[src/rtl/opti_fix_pkg.sv]
// Shared fixed-point helpers: rounding-mode encodings, Qm.n range limits and
// legality checks used when the multiplier is elaborated.
package opti_fix_pkg;

  localparam int RND_TRUNC   = 0;
  localparam int RND_HALF_UP = 1;
  localparam int RND_EVEN    = 2;

  function automatic longint q_max(input int dw);
    return (longint'(1) << (dw - 1)) - longint'(1);
  endfunction

  function automatic longint q_min(input int dw);
    return -(longint'(1) << (dw - 1));
  endfunction

  function automatic bit fmt_ok(input int dw, input int fw);
    return (dw % 2 == 0) && (dw >= 8) && (dw <= 32) && (fw >= 0) && (fw < dw);
  endfunction

endpackage

[src/rtl/opti_round_sat.sv]
// Combinational round/saturate of an exact 2*DW-bit product back to DW bits.
// One guard bit above the product keeps the rounding increment from wrapping.
module opti_round_sat
  import opti_fix_pkg::*;
#(
  parameter int DW       = 24,
  parameter int FW       = 22,
  parameter int RND_MODE = RND_HALF_UP,
  parameter int SAT_EN   = 1
) (
  input  logic [2*DW-1:0] p,
  output logic [DW-1:0]   res,
  output logic            ovf
);

  localparam int PW = 2*DW + 1;
  localparam int HS = (FW > 0) ? FW - 1 : 0;
  localparam logic signed [PW-1:0] ONE   = PW'(1);
  localparam logic signed [PW-1:0] HALF  = (FW > 0) ? (ONE <<< HS) : '0;
  localparam logic        [PW-1:0] FMASK = PW'((ONE <<< FW) - ONE);
  localparam logic signed [PW-1:0] RMAX  = (ONE <<< (DW - 1)) - ONE;
  localparam logic signed [PW-1:0] RMIN  = -(ONE <<< (DW - 1));
  localparam logic [DW-1:0] SMAX = DW'(q_max(DW));
  localparam logic [DW-1:0] SMIN = DW'(q_min(DW));

  logic signed [PW-1:0] pe, inc, rsum, r;
  logic        [PW-1:0] frac;
  logic                 tie;

  always_comb begin
    pe   = signed'({p[2*DW-1], p});
    frac = pe & FMASK;
    tie  = (frac == HALF);
    inc  = '0;
    // Half-to-even only suppresses the increment on an exact tie with an even kept LSB.
    if (FW > 0) begin
      if (RND_MODE == RND_HALF_UP) inc = HALF;
      else if (RND_MODE == RND_EVEN && !(tie && !pe[FW])) inc = HALF;
    end
    rsum = pe + inc;
    r    = rsum >>> FW;
    ovf  = (r > RMAX) || (r < RMIN);
    res  = r[DW-1:0];
    if (SAT_EN != 0 && ovf) res = r[PW-1] ? SMIN : SMAX;
  end

endmodule

[src/rtl/opti_booth_mult_pipe.sv]
// Signed Qm.n radix-4 Booth multiplier, one partial product per stage, latency DW/2+2.
// Whole pipe stalls when the output is held (in_ready = !out_valid | out_ready).
module opti_booth_mult_pipe
  import opti_fix_pkg::*;
#(
  parameter int DW       = 24,
  parameter int FW       = 22,
  parameter int RND_MODE = RND_HALF_UP,
  parameter int SAT_EN   = 1,
  parameter int TAG_W    = 4
) (
  input  logic             clk,
  input  logic             rst_n,
  input  logic             clr,
  input  logic             in_valid,
  output logic             in_ready,
  input  logic [DW-1:0]    in_a,
  input  logic [DW-1:0]    in_b,
  input  logic [TAG_W-1:0] in_tag,
  output logic             out_valid,
  input  logic             out_ready,
  output logic [DW-1:0]    out_p,
  output logic [TAG_W-1:0] out_tag,
  output logic             out_ovf
);

  localparam int NG = DW / 2;
  localparam int SW = 2*DW + 2;

  if (!fmt_ok(DW, FW)) begin : g_bad_fmt
    $error("opti_booth_mult_pipe: DW must be even in 8..32 and FW in 0..DW-1");
  end
  if (RND_MODE < RND_TRUNC || RND_MODE > RND_EVEN) begin : g_bad_rnd
    $error("opti_booth_mult_pipe: unsupported RND_MODE");
  end
  if (TAG_W < 1) begin : g_bad_tag
    $error("opti_booth_mult_pipe: TAG_W must be at least 1");
  end

  logic en;
  assign en       = !out_valid || out_ready;
  assign in_ready = en;

  logic        [DW-1:0]    a_q   [0:NG-1];
  logic        [DW-1:0]    b_q   [0:NG-1];
  logic        [TAG_W-1:0] tag_q [0:NG];
  logic                    vld_q [0:NG];
  logic signed [SW-1:0]    acc_q [1:NG];
  logic signed [SW-1:0]    pp    [1:NG];

  // Stage k consumes Booth triplet k of a (a[-1] = 0) against b delayed k-1 times.
  for (genvar k = 1; k <= NG; k++) begin : g_booth
    logic        [2:0]    trip;
    logic signed [SW-1:0] bx, sel;
    if (k == 1) begin : g_lsb
      assign trip = {a_q[0][1:0], 1'b0};
    end else begin : g_grp
      assign trip = a_q[k-1][2*k-1 -: 3];
    end
    always_comb begin
      bx = SW'(signed'(b_q[k-1]));
      case (trip)
        3'b001, 3'b010: sel = bx;
        3'b011:         sel = bx <<< 1;
        3'b100:         sel = -(bx <<< 1);
        3'b101, 3'b110: sel = -bx;
        default:        sel = '0;
      endcase
    end
    assign pp[k] = sel <<< (2*(k-1));
  end

  always_ff @(posedge clk or negedge rst_n) begin
    if (!rst_n) begin
      for (int i = 0; i <= NG; i++) begin
        vld_q[i] <= 1'b0;
        tag_q[i] <= '0;
      end
      for (int i = 0; i < NG; i++) begin
        a_q[i] <= '0;
        b_q[i] <= '0;
      end
      for (int i = 1; i <= NG; i++) acc_q[i] <= '0;
    end else begin
      // Flush overrides the stall so in-flight beats die even while the output is held.
      if (clr)     vld_q[0] <= 1'b0;
      else if (en) vld_q[0] <= in_valid;
      for (int i = 1; i <= NG; i++) begin
        if (clr)     vld_q[i] <= 1'b0;
        else if (en) vld_q[i] <= vld_q[i-1];
      end
      if (en) begin
        a_q[0]   <= in_a;
        b_q[0]   <= in_b;
        tag_q[0] <= in_tag;
        for (int i = 1; i < NG; i++) begin
          a_q[i] <= a_q[i-1];
          b_q[i] <= b_q[i-1];
        end
        for (int i = 1; i <= NG; i++) tag_q[i] <= tag_q[i-1];
        acc_q[1] <= pp[1];
        for (int i = 2; i <= NG; i++) acc_q[i] <= acc_q[i-1] + pp[i];
      end
    end
  end

  logic [DW-1:0] rs_p;
  logic          rs_ovf;

  opti_round_sat #(
    .DW(DW), .FW(FW), .RND_MODE(RND_MODE), .SAT_EN(SAT_EN)
  ) u_round_sat (
    .p   (acc_q[NG][2*DW-1:0]),
    .res (rs_p),
    .ovf (rs_ovf)
  );

  always_ff @(posedge clk or negedge rst_n) begin
    if (!rst_n) begin
      out_valid <= 1'b0;
      out_p     <= '0;
      out_tag   <= '0;
      out_ovf   <= 1'b0;
    end else begin
      if (clr)     out_valid <= 1'b0;
      else if (en) out_valid <= vld_q[NG];
      if (en) begin
        out_p   <= rs_p;
        out_tag <= tag_q[NG];
        out_ovf <= rs_ovf;
      end
    end
  end

endmodule

[config.mk]
export PLATFORM = ihp-sg13g2
export DESIGN_NAME = opti_booth_mult_pipe
export DESIGN_NICKNAME = d
export VERILOG_FILES = /design/src/rtl/opti_fix_pkg.sv /design/src/rtl/opti_round_sat.sv /design/src/rtl/opti_booth_mult_pipe.sv
export SDC_FILE = /design/constraint.sdc
export NUM_CORES = 2
export LEC_CHECK = 0
export BUFFER_PORTS_ARGS = -buffer_cell sg13g2_buf_2
export CAP_MARGIN = 30
export CORE_MARGIN = 25
export CORE_UTILIZATION = 55
export DETAILED_ROUTE_END_ITERATION = 7
export PLACE_DENSITY = 0.85
export SKIP_LAST_GASP = 1
export SLEW_MARGIN = 20
export SYNTH_ARGS = -nofsm -noshare
export SYNTH_HDL_FRONTEND = slang
export SYNTH_SLANG_ARGS = --single-unit
[constraint.sdc]
create_clock -name clk -period 3.62 [get_ports clk]
set_input_delay 0.362 -clock clk [delete_from_list [all_inputs] [get_ports clk]]
set_output_delay 0.362 -clock clk [all_outputs]
set_load 0.05 [all_outputs]
==> flow_metrics.py <==
metrics = {
    "place": {
        "port-buffer-count": 87,
        "post_dp_cell_area_sq_mm": 0.1271,
        "dp_hpwl_mm": 198.1,
        "gp_congestion": 0.5621,
    },
    "die": {
        "row_count": 128,
        "pin_count": 88,
        "die_w_um": 537.3,
        "dieArea_sq_mm": 0.2887,
        "core_sq_mm": 0.2355,
        "well_tap_count": 0,
        "dieHeight_um": 537.3,
        "start_util_pct": 55.47,
    },
    "synth": {
        "synthCells": 9567,
        "yosysWarningCount": 1,
        "synth_compound_area_share_pct": 17.86,
        "synth_area_per_cell_sq_um": 13.65,
        "synth_comb_area_leader": "simple AND/OR/NAND/NOR gates",
        "yosys.area_share.simple_pct": 22.81,
        "ys_top_cells_by_area": "dfrbpq_1 36%, o21ai_1 8.3%, buf_1 5.8%, mux2_1 5.7%, nand2_1 5.2%",
        "syn_area_sq_mm": 0.1306,
        "synth_cell_types": 39,
        "yosys.area_share.xor_xnor_pct": 6.501,
        "seq_area_frac_synth_pct": 35.71,
        "synth_top_area_cell": "dfrbpq_1",
        "synthesis.nets": 9624,
        "muxShareOfSynthArea_pct": 5.681,
        "synth_seq_cells": 952,
        "synth_top_area_share_pct": 35.71,
    },
    "grt": {
        "grt_pass1_vias": 62150,
        "grt_max_degree": 17,
        "grt_first_pass_wirelength_mm": 405.9,
        "track_usage_pct": 11.10,
        "overflow": 0,
        "antenna_found_initial": 0,
    },
    "finish": {
        "final_util_pct": 59.15,
        "final_common_cell": "buf_1",
        "area_delta_synth_final_pct": 6.631,
        "fill_cells": 11640,
        "fin_nets": 9835,
        "antennaDiodeCount": 0,
        "fin_area_sq_mm": 0.1393,
        "final_cell_mix": "1254 x buf_1, 1189 x o21ai_1, 922 x nand2_1, 913 x dfrbpq_1, 654 x nor2_1",
        "drive_above_1_share_pct": 7.593,
    },
    "power_and_ir_drop": {
        "powerDensity_mw_per_mm2": 295.8,
        "ir_worst_vdd_mv": 21.27,
        "total_power_w": 0.04119,
        "total_leakage_power_nw": 7040,
    },
    "setup_path": {
        "slowest_stage": "or4_1",
        "cpPeakStageDelay_ns": 0.29,
        "crit_arrival_ns": 3.98,
        "cp_max_fo": 8,
        "critical-path-top-delay-family": "compound AO/OA/AOI/OAI gates",
        "cpMostUsedCell": "o21ai_1",
        "endpoint_kind": "flop",
        "critPathKind": "flop to flop",
        "worstSetupStartpointType": "flop",
        "cp.required_ns": 3.90,
        "crit_chain": "or4_1 -> o21ai_1 -> a21oi_1 -> o21ai_1 -> a221oi_1 -> a221oi_1 -> o21ai_1 -> nand2b_1 -> a221oi_1 -> buf_1 -> nor4_2 -> nor3_2 -> o21ai_1 -> a221oi_1 -> a21oi_2 -> a221oi_1 -> buf_2 -> o21ai_1 -> nand3_1 -> buf_4 -> mux2_1 -> xor2_1 -> o21ai_1",
        "cp_num_buf_inv": 3,
    },
    "timing": {
        "period_minus_slack_ns": 3.700,
        "fmax_ghz": 0.2703,
        "tightest_slew_ns": 0.4869,
        "timing.final.max_slew_violations": 0,
        "rsz0062_at_grt": "true",
        "hold_viol": 0,
        "setup_viol": 4,
        "drv_fanout": 1,
        "final.setup.worst_slack_ns": -0.07994,
        "fin_crit_sh_pct": 102.2,
        "fin_worst_skew_ns": 0.01435,
        "slew_headroom_pct": 80.58,
    },
    "detailed_routing": {
        "dr.pass1.iters": 5,
        "drt_iter0_markers": 5706,
        "drt-metal2-wl_mm": 133.2,
        "metal4_length_mm": 30.86,
        "drc_errors": 0,
        "ant_nets": 0,
        "vias_per_cell": 7.092,
        "vias": 69400,
        "wl_per_cell_um": 27.04,
        "dr_wl_metal3_mm": 100.1,
        "wirelength_mm": 264.6,
    },
    "cts": {
        "cts-root-buf": "buf_16",
        "htreeDepth": 5,
        "worstSkewPairLatency_ns": 0.42,
        "cts_made_buffers": 168,
        "clkSlewWorstSetupHoldPaths_ns": 0.03,
        "cts_tree": "done",
        "clockBufferDepth": 4,
        "clock_sinks": 952,
    },
    "hold_path": {
        "min_path_type": "input port to flop",
    },
    "run_status": {
        "status": "complete, but fails checks",
        "violations": "max-fanout violations, negative setup slack",
    },
    "flow_run": {
        "cap_violations": 0,
    },
}
-- what timing repair did --
action / in CTS / in global routing
gates resized for setup: 25 / 323
endpoints found under the setup margin: 70 / 173
setup buffers: 88 / 243
pin swaps: 34 / 256
endpoints found under the hold margin: 1 / 0
hold buffers: 1 / 0
-- synth_stat cells, drive strengths merged --
cell type,instances
a21o,185
a21oi,586
a221oi,199
a22oi,181
and2,219
and3,56
and4,36
buf,1505
dfrbpq,952
inv,381
mux2,409
nand2,943
nand2b,225
nand3,217
nand3b,98
nand4,99
nor2,680
nor2b,137
nor3,330
nor4,147
o21ai,1189
or2,125
or3,48
or4,35
xnor2,449
xor2,136
-- cells by family (layout without fill, tap and decap cells) --
group,after synthesis,in the layout
flip-flops,952,952
XOR/XNOR,585,585
multiplexers,409,409
AO/OA/AOI/OAI,2340,2340
buffers and inverters,1886,2104
AND/OR/NAND/NOR,3395,3395
-- final cells by class --
class	count	area, sq um	area share (%)
clock buffer	177	8029	5.764
inverter	381	2103	1.510
multi-input combinational	6729	70180	50.39
sequential	952	46710	33.53
timing repair buffer	1546	12260	8.803
-- state kept, by name, indices dropped and copies added (netlist names) --
register   cells
out_valid      1
out_tag        4
tag_q         52
out_p         24
out_ovf        1
acc_q        402
b_q          288
a_q          167
vld_q         13
-- worst register-to-register path, stage by stage, from the launching register on --
cell,delay [ns]
dfrbpq_2,0.21
or4_1,0.29
o21ai_1,0.14
a21oi_1,0.10
o21ai_1,0.20
a221oi_1,0.16
a221oi_1,0.28
o21ai_1,0.17
nand2b_1,0.11
a221oi_1,0.20
buf_1,0.13
nor4_2,0.08
nor3_2,0.13
o21ai_1,0.10
a221oi_1,0.23
a21oi_2,0.13
a221oi_1,0.16
buf_2,0.12
o21ai_1,0.07
nand3_1,0.06
buf_4,0.10
mux2_1,0.17
xor2_1,0.11
o21ai_1,0.11
-- path summary, 6_finish.rpt --
| kind | startpoint | endpoint | slack [ns] | cells after the start |
|---|---|---|---|---|
| min in group asynchronous | rst_n | b_q[235] | 0.45 | 2 |
| worst min-delay path | in_tag[0] | tag_q[48] | 0.13 | 2 |
| worst min register to register | a_q[87] | a_q[87] | 0.28 | 2 |
| max in group asynchronous | rst_n | acc_q[124] | 2.16 | 6 |
| worst max-delay path | b_q[24] | acc_q[96] | -0.08 | 23 |
| worst max register to register | b_q[24] | acc_q[96] | -0.08 | 23 |
-- report_power, final --
group          internal [W]  switching (W)
combinational       0.00538        0.00624
clock               0.00711        0.00337
sequential           0.0174        0.00171
-- layer usage --
layer / track usage, % / vias up / share of wire (%)
Metal1: - / 33260 / -
Metal2: 29.45 / 31470 / 50
Metal3: 15.10 / 4570 / 38
Metal4: 1.363 / 100 / 12
Metal5: 0 / - / 0.15
-- per-stage QoR --
stage	worst slack (ns)	instances	hold slack, ns	setup TNS (ns)
final	-0.07994	9785	0.1307	-0.1633
after global routing	-0.2964	9785	0.01489	-15.18
after CTS	-0.004234	9559	0.01282	-0.004234
after detailed placement	-0.1270	9293	0.2814	-2.208
after global placement	-0.005232	9293	0.2692	-0.005232
after floorplan	0.1948	9567	0.2623	0
(Power assumes the default switching activity.)
